### src/rtl/cp0_pkg.sv
// Shared CP0 constants: register numbers, exception codes and field positions.
// The D-stage legality unit imports the same definitions when it raises RI.
package cp0_pkg;

    localparam logic [4:0] REG_SR    = 5'd12;
    localparam logic [4:0] REG_CAUSE = 5'd13;
    localparam logic [4:0] REG_EPC   = 5'd14;
    localparam logic [4:0] REG_PRID  = 5'd15;

    localparam logic [4:0] EXC_INT  = 5'd0;
    localparam logic [4:0] EXC_ADEL = 5'd4;
    localparam logic [4:0] EXC_ADES = 5'd5;
    localparam logic [4:0] EXC_RI   = 5'd10;
    localparam logic [4:0] EXC_OV   = 5'd12;

    localparam int SR_IE_BIT    = 0;
    localparam int SR_EXL_BIT   = 1;
    localparam int IM_LO        = 10;
    localparam int IM_HI        = 15;
    localparam int CAUSE_BD_BIT = 31;
    localparam int EXC_LO       = 2;
    localparam int EXC_HI       = 6;

    localparam logic [31:0] PRID_DEFAULT = 32'h2019_0701;
    // Exception vector, consumed by the PC mux only.
    localparam logic [31:0] HANDLER_PC   = 32'h0000_4180;

    function automatic logic [31:0] word_align(input logic [31:0] a);
        return a & 32'hFFFF_FFFC;
    endfunction

endpackage

### src/rtl/cp0_unit_arbiter.sv
// Combinational interrupt/exception arbitration for CP0.
// An enabled interrupt wins over a simultaneous M-stage exception.
module cp0_arbiter
    import cp0_pkg::*;
(
    input  logic [5:0] i_hwint,
    input  logic [5:0] i_im,
    input  logic       i_ie,
    input  logic       i_exl,
    input  logic [4:0] i_exc_code_m,
    output logic       o_int_req,
    output logic       o_exc_req,
    output logic       o_take,
    output logic [4:0] o_next_exc_code
);

    logic w_int_req;
    logic w_exc_req;

    // Live HWInt is used, not the latched IP, so the request has no cycle of lag.
    assign w_int_req       = (|(i_hwint & i_im)) & i_ie & ~i_exl;
    assign w_exc_req       = (i_exc_code_m != EXC_INT) & ~i_exl;
    assign o_int_req       = w_int_req;
    assign o_exc_req       = w_exc_req;
    assign o_take          = w_int_req | w_exc_req;
    assign o_next_exc_code = w_int_req ? EXC_INT : i_exc_code_m;

endmodule

### src/rtl/cp0_unit.sv
// CP0 register file (SR, Cause, EPC, PRId) with exception entry, eret and mtc0/mfc0.
// Per-edge priority: reset, then exception entry, then eret, then mtc0.
module cp0_unit
    import cp0_pkg::*;
#(
    parameter logic [31:0] PRID = PRID_DEFAULT
) (
    input  logic        clk,
    input  logic        reset,
    input  logic [4:0]  A1,
    input  logic [4:0]  A2,
    input  logic [31:0] DIn,
    input  logic        WE,
    input  logic [31:0] PC_M,
    input  logic        BD_M,
    input  logic [4:0]  ExcCode_M,
    input  logic [5:0]  HWInt,
    input  logic        EXLClr,
    output logic        IntReq,
    output logic [31:0] EPC,
    output logic [31:0] DOut
);

    logic [5:0]  r_im;
    logic        r_exl;
    logic        r_ie;
    logic        r_bd;
    logic [5:0]  r_ip;
    logic [4:0]  r_exc_code;
    logic [31:0] r_epc;

    logic        w_int_req;
    logic        w_exc_req;
    logic        w_take;
    logic [4:0]  w_next_exc_code;
    logic [31:0] w_victim_pc;
    logic [31:0] w_victim_epc;
    logic [31:0] w_sr;
    logic [31:0] w_cause;

    cp0_arbiter u_arbiter (
        .i_hwint         (HWInt),
        .i_im            (r_im),
        .i_ie            (r_ie),
        .i_exl           (r_exl),
        .i_exc_code_m    (ExcCode_M),
        .o_int_req       (w_int_req),
        .o_exc_req       (w_exc_req),
        .o_take          (w_take),
        .o_next_exc_code (w_next_exc_code)
    );

    // A delay-slot victim restarts at its branch so the branch is re-executed.
    assign w_victim_pc  = word_align(PC_M);
    assign w_victim_epc = BD_M ? (w_victim_pc - 32'd4) : w_victim_pc;

    always_ff @(posedge clk) begin
        if (reset) begin
            r_im       <= '0;
            r_exl      <= 1'b0;
            r_ie       <= 1'b0;
            r_bd       <= 1'b0;
            r_ip       <= '0;
            r_exc_code <= '0;
            r_epc      <= '0;
        end else begin
            r_ip <= HWInt;
            if (w_take) begin
                r_exl      <= 1'b1;
                r_bd       <= BD_M;
                r_exc_code <= w_next_exc_code;
                r_epc      <= w_victim_epc;
            end else if (EXLClr) begin
                r_exl <= 1'b0;
            end else if (WE) begin
                // Cause is read-only to software; PRId and unknown numbers are ignored.
                if (A2 == REG_SR) begin
                    r_im  <= DIn[IM_HI:IM_LO];
                    r_exl <= DIn[SR_EXL_BIT];
                    r_ie  <= DIn[SR_IE_BIT];
                end else if (A2 == REG_EPC) begin
                    r_epc <= word_align(DIn);
                end
            end
        end
    end

    always_comb begin
        w_sr                      = '0;
        w_sr[IM_HI:IM_LO]         = r_im;
        w_sr[SR_EXL_BIT]          = r_exl;
        w_sr[SR_IE_BIT]           = r_ie;
        w_cause                   = '0;
        w_cause[CAUSE_BD_BIT]     = r_bd;
        w_cause[IM_HI:IM_LO]      = r_ip;
        w_cause[EXC_HI:EXC_LO]    = r_exc_code;
    end

    // No write-to-read bypass: the pipeline stalls mfc0 behind an M-stage mtc0.
    always_comb begin
        DOut = '0;
        case (A1)
            REG_SR:    DOut = w_sr;
            REG_CAUSE: DOut = w_cause;
            REG_EPC:   DOut = r_epc;
            REG_PRID:  DOut = PRID;
            default:   DOut = '0;
        endcase
    end

    assign IntReq = w_take;
    assign EPC    = r_epc;

endmodule

### config.mk
export PLATFORM = asap7
export DESIGN_NAME = cp0_unit
export DESIGN_NICKNAME = d
export VERILOG_FILES = /design/src/rtl/cp0_pkg.sv /design/src/rtl/cp0_unit_arbiter.sv /design/src/rtl/cp0_unit.sv
export SDC_FILE = /design/constraint.sdc
export NUM_CORES = 1
export LEC_CHECK = 0
export BUFFER_PORTS_ARGS = -buffer_cell BUFx2_ASAP7_75t_R
export CORE_UTILIZATION = 40
export CORNER = TC
export DETAILED_ROUTE_END_ITERATION = 16
export PLACE_DENSITY = 0.68
export SYNTH_ARGS = -nofsm -noshare
export SYNTH_HDL_FRONTEND = slang
export SYNTH_SLANG_ARGS = --single-unit
### constraint.sdc
# times in ps, capacitances in fF
create_clock -name clk -period 384 [get_ports clk]
set_input_delay 38.4 -clock clk [delete_from_list [all_inputs] [get_ports clk]]
set_output_delay 38.4 -clock clk [all_outputs]
set_load 5 [all_outputs]
== After elaboration in Yosys (flattened, before gate mapping) ==
Cells that the tools add are included.

* $add $sub $neg: 1
* Equal/unequal tests: 8
* Multiplexer cells: 12
* Bitwise gates (word level): 8
* Reductions and logical operators: 9

{| class="wikitable"
|+ Operators by type and width
! operator !! count
|-
| $mux 32 || 6
|-
| $pmux 32 s4 || 1
|-
| $sub 32x3->32 const B || 1
|-
| $eq 5x4->1 const B || 6
|-
| $reduce_and 4->1 || 2
|-
| $and 6x6->6 || 1
|-
| $reduce_bool 3->1 || 2
|-
| $reduce_or 6->1 || 1
|-
| $mux 5 || 1
|-
| $reduce_bool 5->1 || 1
|-
| $mux 1 || 4
|-
| $reduce_bool 2->1 || 2
|-
| $and 1x1->1 || 3
|-
| $not 1->1 || 3
|-
| $ne 2x1->1 const B || 1
|-
| $ne 2x2->1 const B || 1
|-
| $reduce_and 2->1 || 1
|-
| $or 1x1->1 || 1
|}

* Flip-flop bits (word level): 52
* Input port bits: 90
* Output and inout bits: 65

== Logic depth before layout (Yosys ltp) ==
Gate-level depths: netlist of run 1.

* Depth after elaboration: 7
* Depth in mapped cells: 7
* Depth with buffers taken out: 6

== Hierarchy ==
Synthesis of run 1 repeated with hierarchy kept, for this count alone.

* Cells, all modules: 462
* Area total of the unflattened synthesis: 54.179 µm²

{| class="wikitable"
|+ Modules (own cells, without submodules)
! module !! instances !! cells each !! area each (µm²) !! sequential area each (µm²)
|-
| cp0_unit || 1 || 446 || 52.415 || 14.580
|-
| cp0_arbiter || 1 || 16 || 1.764 || 0.000
|}

== Worst setup path after synthesis of run 1 ==
No wires, ideal clock.

* Kind: input to register
* From: input port PC_M[4]
* To: register r_epc[13] (netlist: EPC[13])
* Setup time: 20.4 ps
* Arrival: 241.6 ps
* Required time: 363.6 ps
* Path slack: 122.0 ps
* Stages on the path: 6
* Path through: OR4x1 OR4x2 BUFx6f OR5x1 XOR2x2 AOI211x1

* Longest elaborated chain between the ends: 3

{| class="wikitable"
|+ RTL lines
! item !! line !! text
|-
| from (decl) || cp0_unit.sv:14 || <nowiki>input logic [31:0] PC_M,</nowiki>
|-
| $sub 32x3->32 || cp0_unit.sv:55 || <nowiki>assign w_victim_epc = BD_M ? (w_victim_pc - 32'd4) : w_victim_pc;</nowiki>
|-
| $mux 32 || cp0_unit.sv:55 ||
|-
| $mux 32 || cp0_unit.sv:68 || <nowiki>if (w_take) begin</nowiki>
|-
| to (signal assigned) || cp0_unit.sv:72 || <nowiki>r_epc <= w_victim_epc;</nowiki>
|-
| to (signal assigned) || cp0_unit.sv:82 || <nowiki>r_epc <= word_align(DIn);</nowiki>
|-
| to (decl) || cp0_unit.sv:30 || <nowiki>logic [31:0] r_epc;</nowiki>
|}

No other way between the ends.
A chain may end at the register's enable or synchronous reset.

== Final worst setup path of run 1 ==
* From: register r_im[5]
* To: output port IntReq

* Longest elaborated chain between the ends: 5

{| class="wikitable"
|+ RTL lines
! item !! line !! text
|-
| from (decl) || cp0_unit.sv:24 || <nowiki>logic [5:0] r_im;</nowiki>
|-
| from (signal assigned) || cp0_unit.sv:78 || <nowiki>r_im <= DIn[IM_HI:IM_LO];</nowiki>
|-
| $and 6x6->6 || cp0_unit_arbiter.sv:21 || <nowiki>assign w_int_req = (|(i_hwint & i_im)) & i_ie & ~i_exl;</nowiki>
|-
| $reduce_or 6->1 || cp0_unit_arbiter.sv:21 ||
|-
| $and 1x1->1 (2 in series) || cp0_unit_arbiter.sv:21 ||
|-
| $or 1x1->1 || cp0_unit_arbiter.sv:25 || <nowiki>assign o_take = w_int_req | w_exc_req;</nowiki>
|-
| to (decl) || cp0_unit.sv:19 || <nowiki>output logic IntReq,</nowiki>
|}

No other way between the ends.

==> results_dict.tcl, run 1 <==
set metrics [dict create \
    outcome "completed" \
    hold_class "in2reg" \
    yosysWarnings 1 \
    ys_seq_area_share_pct 26.2 \
    avgSynthCellArea_um2 0.120 \
    reg2reg_to "EPC[4]" \
    synth_flop_cell "DFFHQNx1" \
    period_share_pct 90.8 \
    critPathKind "reg2out" \
    synthToLayoutAreaGrowth_pct 22.7 \
    irDropWorstVdd_v 0.00177 \
    crit_start "r_im[5]" \
    r2r_start "r_im[5]" \
    die_w_um 13.8 \
    postPlaceCellArea_um2 66.9 \
    viasPerCell 7.42 \
    p_leak_nw 56.3 \
    stdcell_area_um2 68.2 \
    cts.sinks 50 \
    critPathRequiredTime_ps 346 \
    design.die.area_um2 190 \
    die_h_um 13.8 \
    grt_pass1_vias 4751 \
    synth_top_area_share_pct 26.2 \
    start_util_pct 40.9 \
    synth_cell_type_count 34 \
    grt_pass1_wl_um 2350 \
    cts_root_buf "BUFx4" \
    endpoint "IntReq" \
    worstSkewPairLatency_ps 59 \
    skew_ps 4.45 \
    ios 155 \
    first_pass_iters 4 \
    multi_input_area_um2 34.9 \
    ys_top_cells_by_count "INVx1 (68), DFFHQNx1 (50), BUFx2 (39)" \
    startpoint_type "register" \
    row_count 43 \
    core-area_um2 136 \
    finalHoldViolCount 0 \
    via_count 5093 \
    tightestPinTransition_ps 150 \
    fmax_mhz 2870 \
    drt_first_iter_violations 80 \
    syn_area_um2 55.6 \
    async_reset_ff_share_pct 0 \
    crit_path_end_kind "output port" \
    nNetsFinal 689 \
    drc 0 \
    grt-ovfl-total 0 \
    clk_pin_slew_ps 31 \
    ff2ff_setup_slack_ps 95 \
    clockBufferDepth 2 \
    grt_max_degree 37 \
    postCtsSetupRepairBufs 0 \
    wl_per_cell_um 2.20 \
    maxCapViolCount 0 \
    drive_gt1_share_pct 43.8 \
    ant_nets 0 \
    dp_hpwl_um 1180 \
    synth_top_cell_by_area "DFFHQNx1" \
    n_antenna_cell 0 \
    period_needed_ps 349 \
    crit_path_max_fanout 11 \
    synth_seq_cells 50 \
    fillers 768 \
    grtUsageTotal_pct 9.35 \
    arrival_ps 310 \
    regArea_um2 14.6 \
    max-slew-margin-rel_pct 53.1 \
    routed_wl_um 1510 \
    syn_inst 465 \
    yosys.cell_count.top_type "INVx1" \
    cts_tree "done" \
    htreeDepth 2 \
    ff2ff_path_depth 7 \
    synthTopCellsByArea "DFFHQNx1 (26%), AOI211x1 (6.0%), AO21x1 (5.4%), INVx1 (5.4%), BUFx2 (5.1%)" \
    gp_congestion 0.561 \
    powerDensity_mw_per_mm2 5630 \
    numCtsBuffers 5 \
    port-buffer-count 150 \
    setup_tns_ps 0 \
    rsz0062_at_grt "false" \
    drv_slew 0 \
    setup_viol 0 \
]
-- per-layer routing --
| layer | routed length (µm) | GRT usage (%) | up-vias |
|---|---|---|---|
| M1 | - | - | 1954 |
| M2 | 572 | 21.4 | 2673 |
| M3 | 692 | 17.9 | 380 |
| M4 | 163 | 2.96 | 86 |
| M5 | 78 | 3.39 | 0 |
| M6 | 0 | 0 | 0 |
| M7 | 0 | 0 | - |
-- worst min path at each step --
stage            startpoint       endpoint  depth (start not counted)
3_3_place_gp        r_im[1]        r_im[1]                          1
5_1_grt        ExcCode_M[4]  r_exc_code[4]                          2
6_report       ExcCode_M[4]  r_exc_code[4]                          2
2_1_floorplan      HWInt[2]        r_ip[2]                          1
4_1_cts        ExcCode_M[4]  r_exc_code[4]                          2
3_5_place_dp        r_im[1]        r_im[1]                          1
-- stage by stage --
step / utilization [%] / hold WS (ps) / power [mW] / cells / setup slack (ps)
floorplan: - / 44.4 / 0.268 / 466 / 122
global placement: 49.2 / 58.7 / 0.307 / 671 / 59.2
detailed placement: 49.2 / 58.5 / 0.308 / 671 / 56.3
CTS: 50.1 / 7.37 / 0.385 / 686 / 8.83
global route: 50.1 / 5.65 / 0.395 / 686 / 23.9
finish: 50.1 / 7.69 / 0.384 / 686 / 35.2
-- cells by family (layout without fill, tap and decap cells) --
family	count (synthesis)	after routing	synth area share, %
buffers and inverters	109	243	11.0
XOR/XNOR	27	27	7.87
flip-flops	50	50	26.2
AND/OR/NAND/NOR	155	155	26.8
other	1	2	0.0787
AO/OA/AOI/OAI	123	123	28.0
-- worst max-delay path: stages (launching register included) --
cell	delay [ps]
DFFHQNx1	62
INVx1	22
AOI22x1	21
AO31x2	25
AND2x2	40
INVx2	37
BUFx2	40
-- report_power, final --
part / internal (mW) / leakage [nW] / switching, mW / total, mW
Sequential: 0.167 / 11.3 / 0.00679 / 0.173
Clock: 0.0277 / 0.878 / 0.0534 / 0.0811
Combinational: 0.0563 / 44.1 / 0.0735 / 0.130
-- layout make-up --
type | instances | area share (%)
Clock buffer | 5 | 0.748
Inverter | 68 | 4.38
Clock inverter | 3 | 0.363
Timing Repair Buffer | 167 | 18.2
Multi-Input combinational cell | 305 | 51.1
Tap cell | 86 | 3.68
Tie cell | 2 | 0.128
Sequential cell | 50 | 21.4
-- flip-flops by register name (all words and copies together) (netlist names) --
name / flops
EPC: 30
r_ip: 6
r_im: 6
r_exl: 1
r_exc_code: 5
r_ie: 1
r_bd: 1
-- cells in the final DEF (no fill, tap or decap) --
master,instances
AOI22x1,8
BUFx4,5
XNOR2x2,7
NOR2x1,2
AO32x1,1
INVx1,67
BUFx6f,2
INVx3,2
OR5x2,4
OA21x2,15
AOI211x1,19
TIELOx1,2
OAI22x1,12
AND3x1,32
OR4x1,25
INVx2,1
OR2x2,7
OA211x2,19
OA221x2,1
DFFHQNx1,50
XOR2x2,17
INVx5,1
OR4x2,5
AOI21x1,1
XNOR2x1,3
AOI221x1,4
AO31x2,1
BUFx3,8
OR3x1,28
AO21x1,34
OA31x2,1
OAI21x1,2
AND5x1,3
AO22x1,5
BUFx2,157
AND2x2,10
OR5x1,11
NAND2x1,11
AND4x1,17
-- what timing repair did --
action,in CTS,in global routing
hold buffers,7,0
hold endpoints to repair,7,0
gates resized for setup,0,1
endpoints found under the setup margin,0,1
No activity file was read; power rests on OpenSTA's default activity.
==> run 2: changes to the inputs <==
- ABC_AREA: default -> 1
- HOLD_SLACK_MARGIN: default -> 2.0
- PLACE_DENSITY: 0.68 -> 0.67
- SKIP_CTS_REPAIR_TIMING: default -> 1
==> results_dict.tcl, run 2 <==
set metrics [dict create \
    cp_common_cell "INVx1" \
    rsz0062_at_grt "false" \
    syn_area_um2 58.7 \
    yosys.cell_count.top_type "INVx1" \
    drive_gt1_share_pct 37.5 \
    critPathRequiredTime_ps 346 \
    final_cells 776 \
    fmax_mhz 2770 \
    period_needed_ps 361 \
    powerDensity_mw_per_mm2 5750 \
    design.die.area_um2 199 \
    endpoint "IntReq" \
    min_from "DIn[30]" \
    final_common_cell "BUFx2" \
    ff2ff_path_depth 9 \
    die_h_um 14.1 \
    yosysWarnings 1 \
    async_reset_ff_share_pct 0 \
    ant_nets 0 \
    arrival_ps 323 \
    skew_ps 4.70 \
    via_count 4996 \
    maxCapViolCount 0 \
    syn_inst 536 \
    clockBufferDepth 2 \
    critical_path.max_stage_delay_ps 76 \
    grtUsageTotal_pct 9.18 \
    ff2ff_setup_slack_ps 53 \
    cts_tree "done" \
    layout_common_cells "BUFx2 (160), INVx1 (87), NAND2x1 (76)" \
    period_share_pct 94.1 \
    r2r_start "r_exl" \
    core-area_um2 143 \
    crit_start "r_exl" \
    ios 155 \
    avgSynthCellArea_um2 0.109 \
    hold_class "in2reg" \
    critPathSlowestCell "DFFHQNx1" \
    critPathKind "reg2out" \
    cts.sinks 50 \
    cts_root_buf "BUFx4" \
    fillers 773 \
    synthTopCellsByArea "DFFHQNx1 (25%), NAND2x1 (11%), OAI21x1 (7.8%), INVx1 (6.5%), NOR2x1 (6.0%)" \
    grt-ovfl-total 0 \
    clk_pin_slew_ps 32 \
    postPlaceCellArea_um2 70.8 \
    wl_per_cell_um 1.91 \
    synth_seq_cells 50 \
    port-buffer-count 150 \
    multi_input_area_um2 37.7 \
    regArea_um2 14.6 \
    setup_tns_ps 0 \
    numCtsBuffers 5 \
    row_count 44 \
    dp_hpwl_um 1210 \
    ys_seq_area_share_pct 24.9 \
    grt_max_degree 27 \
    irDropWorstVdd_v 0.00185 \
    start_util_pct 41.0 \
    cp_cell_sequence "INVx1, NOR2x1, INVx1, OAI21x1, BUFx6f, BUFx2" \
    synth_top_area_share_pct 24.9 \
    ys_top_cells_by_count "INVx1 (87), NAND2x1 (76), DFFHQNx1 (50)" \
    synth_cell_type_count 33 \
    reg2reg_to "EPC[28]" \
    stdcell_area_um2 72.9 \
    holdPathStages 5 \
    gp_congestion 0.584 \
    largest_reg_flops 30 \
    synth_top_cell_by_area "DFFHQNx1" \
    drc 0 \
    tightestPinTransition_ps 169 \
    outcome "completed" \
    worstSkewPairLatency_ps 62 \
    first_pass_iters 4 \
    startpoint_type "register" \
    nNetsFinal 777 \
    htreeDepth 2 \
    max-slew-margin-rel_pct 47.3 \
    grt_pass1_wl_um 2290 \
    finalHoldViolCount 0 \
    total_power_mw 0.420 \
    die_w_um 14.1 \
    crit_path_max_fanout 22 \
    n_antenna_cell 0 \
    synthToLayoutAreaGrowth_pct 24.3 \
    setup_viol 0 \
    dp_cells 758 \
    synth_flop_cell "DFFHQNx1" \
    drt_first_iter_violations 99 \
    p_leak_nw 61.0 \
    routed_wl_um 1490 \
    crit_path_end_kind "output port" \
    grt_pass1_vias 4896 \
    drv_slew 0 \
    viasPerCell 6.44 \
]
## run 2: cells by family (layout without fill, tap and decap cells)
group	Yosys count	after routing	share of synthesized area [%]
AOI/OAI and AO/OA	142	142	26.4
buffers and inverters	118	269	10.8
and+or+nand+nor	212	212	34.3
DFF	50	50	24.9
xor gates and xnor gates	13	13	3.55
other	1	2	0.0746
## run 2: how the worst min path moves through the flow
stage,to,slack (ps)
finish,EPC[30],7
global route,EPC[24],5
CTS,r_ip[0],-8
detailed placement,r_ip[0],65
global placement,r_ip[4],65
floorplan,r_exc_code[0],45
## run 2: layout make-up
cell class              count  area share [%]
well taps                  88            3.52
clock inverters             2           0.580
clock buffers               6            1.30
flip-flops and latches     50            20.0
multi-input cells         367            51.7
inverters                  95            5.90
tie cells                   2           0.120
repair buffers            166            16.9
## run 2: power breakdown
part | leakage [nW] | switching, mW | internal (mW)
Sequential | 11.3 | 0.00402 | 0.165
Combinational | 48.1 | 0.0844 | 0.0539
Clock | 1.57 | 0.0586 | 0.0532
Total | 61.0 | 0.147 | 0.272
## run 2: routing by layer
layer | global-route usage (%) | vias to the layer above | routed length (µm)
M1 | - | 2012 | -
M2 | 19.0 | 2620 | 569
M3 | 18.0 | 284 | 672
M4 | 3.72 | 80 | 152
M5 | 3.99 | 0 | 92
M6 | 0 | 0 | 0
M7 | 0 | - | 0
## run 2: metrics by stage
stage | setup slack [ps] | hold slack, ps | utilization [%]
3_5_place_dp | 65.4 | 64.9 | 49.5
5_1_grt | 8.28 | 5.27 | 51.0
3_3_place_gp | 70.3 | 65.0 | 49.5
2_1_floorplan | 136 | 44.8 | -
6_report | 22.7 | 7.16 | 51.0
4_1_cts | 1.42 | -7.81 | 50.4
## run 2: critical path: cells and delay by family (launching register included)
| kind | cells | cell delay, ps |
|---|---|---|
| flip-flops | 1 | 76 |
| AND/OR/NAND/NOR | 1 | 15 |
| AO/OA/AOI/OAI | 1 | 38 |
| buffers and inverters | 4 | 123 |
==> run 3: changes to the inputs <==
- clock period: 384 -> 380 ps (I/O delays scaled with it)
==> results_dict.tcl, run 3 (synthesized netlist as in run 2, its figures left out) <==
set metrics [dict create \
    outcome "completed" \
    via_count 5029 \
    fmax_mhz 2810 \
    gp_congestion 0.589 \
    first_pass_iters 3 \
    design.die.area_um2 199 \
    n_antenna_cell 0 \
    worstSkewPairLatency_ps 61 \
    p_leak_nw 60.2 \
    drc 0 \
    drv_slew 0 \
    setup_viol 0 \
    p_comb_share_pct 35.0 \
    period_share_pct 93.5 \
    grtUsageTotal_pct 9.14 \
    startpoint_type "register" \
    p_sw_mw 0.145 \
    row_count 44 \
    rsz0062_at_grt "false" \
    port-buffer-count 150 \
    cts_root_buf "BUFx4" \
    drt_first_iter_violations 78 \
    layout_setup_ws_ps 24.6 \
    place_ws_ps 45.6 \
    wl_per_cell_um 1.93 \
    viasPerCell 6.50 \
    p_seq_share_pct 43.1 \
    layout_common_cells "BUFx2 (160), INVx1 (87), NAND2x1 (76)" \
    wl_m2_um 550 \
    largest_reg_flops 30 \
    hold_class "in2reg" \
    dr_wl_m3_um 685 \
    clkPwrFrac_pct 22.0 \
    arrival_ps 317 \
    synthToLayoutAreaGrowth_pct 23.4 \
    die_w_um 14.1 \
    cts_tree "done" \
    grt_pass1_wl_um 2300 \
    setup_tns_ps 0 \
    max-slew-margin-rel_pct 47.5 \
    m4_length_um 162 \
    ff2ff_setup_slack_ps 41 \
    grt_pass1_vias 4873 \
    drive_gt1_share_pct 37.3 \
    routed_wl_um 1490 \
    ant_nets 0 \
    finalHoldViolCount 0 \
    die_h_um 14.1 \
    final_common_cell "BUFx2" \
    htreeDepth 2 \
    clk_pin_slew_ps 31 \
    powerDensity_mw_per_mm2 5500 \
    intPower_mw 0.253 \
    critPathKind "reg2out" \
    grt_max_degree 47 \
    tightestPinTransition_ps 168 \
    numCtsBuffers 5 \
    irDropWorstVdd_v 0.00176 \
    skew_ps 4.78 \
    clockBufferDepth 2 \
    start_util_pct 41.0 \
    maxCapViolCount 0 \
    p_sw_share_pct 36.4 \
    crit_path_end_kind "output port" \
    critPathRequiredTime_ps 342 \
    cts.sinks 50 \
    nNetsFinal 775 \
    period_needed_ps 355 \
    crit_path_max_fanout 46 \
    dp_hpwl_um 1220 \
    grt-ovfl-total 0 \
    ios 155 \
    core-area_um2 143 \
]
[run 3: cell types whose count changed in the layout (fill, tap and decap cells not counted), sizes merged]
cell and delta:
BUF -2
[run 3: metrics by stage]
stage,area (µm²),hold slack (ps),power (mW),instances,util [%]
global route,72.4,8.08,0.411,774,50.6
floorplan,58.7,44.4,0.277,537,-
global placement,70.6,64.6,0.314,756,49.4
CTS,71.7,-6.39,0.399,764,50.1
finish,72.4,8.92,0.398,774,50.6
detailed placement,70.6,64.5,0.316,756,49.4
[run 3: worst paths after layout]
check | cells after the start | end | from
setup / recovery | 6 | IntReq | r_exl
hold / removal | 4 | EPC[24] | PC_M[24]
setup reg to reg | 8 | EPC[3] | r_exl
hold reg to reg | 3 | r_exc_code[0] | r_exc_code[0]
[run 3: layout make-up]
class	count	area, µm²
Clock buffer	6	0.627
Clock inverter	2	0.394
Fill cell	837	70.7
Inverter	95	4.30
Multi-Input combinational cell	367	37.7
Sequential cell	50	14.6
Tap cell	88	2.57
Tie cell	2	0.0875
Timing Repair Buffer	164	12.1
[run 3: power groups by stage]
stage | Sequential [mW] | Combinational (mW) | Clock [mW]
after floorplan | 0.177 | 0.0996 | 0
after global placement | 0.178 | 0.137 | 0
after detailed placement | 0.178 | 0.138 | 0
after CTS | 0.171 | 0.138 | 0.0894
after global routing | 0.172 | 0.146 | 0.0934
final | 0.171 | 0.139 | 0.0875
[run 3: per-layer routing]
layer | up-vias | part of all wire [%] | track usage [%]
M7 | - | 0 | 0
M6 | 0 | 0 | 0
M5 | 0 | 6.4 | 3.93
M4 | 81 | 11 | 3.34
M3 | 316 | 46 | 17.9
M2 | 2624 | 37 | 19.5
M1 | 2008 | - | -
[run 3: worst max-delay path, cell delays in order (launching register included)]
cell	delay, ps
DFFHQNx1	75
INVx1	26
NOR2x1	14
INVx1	15
OAI21x1	23
BUFx6f	45
BUFx2	44
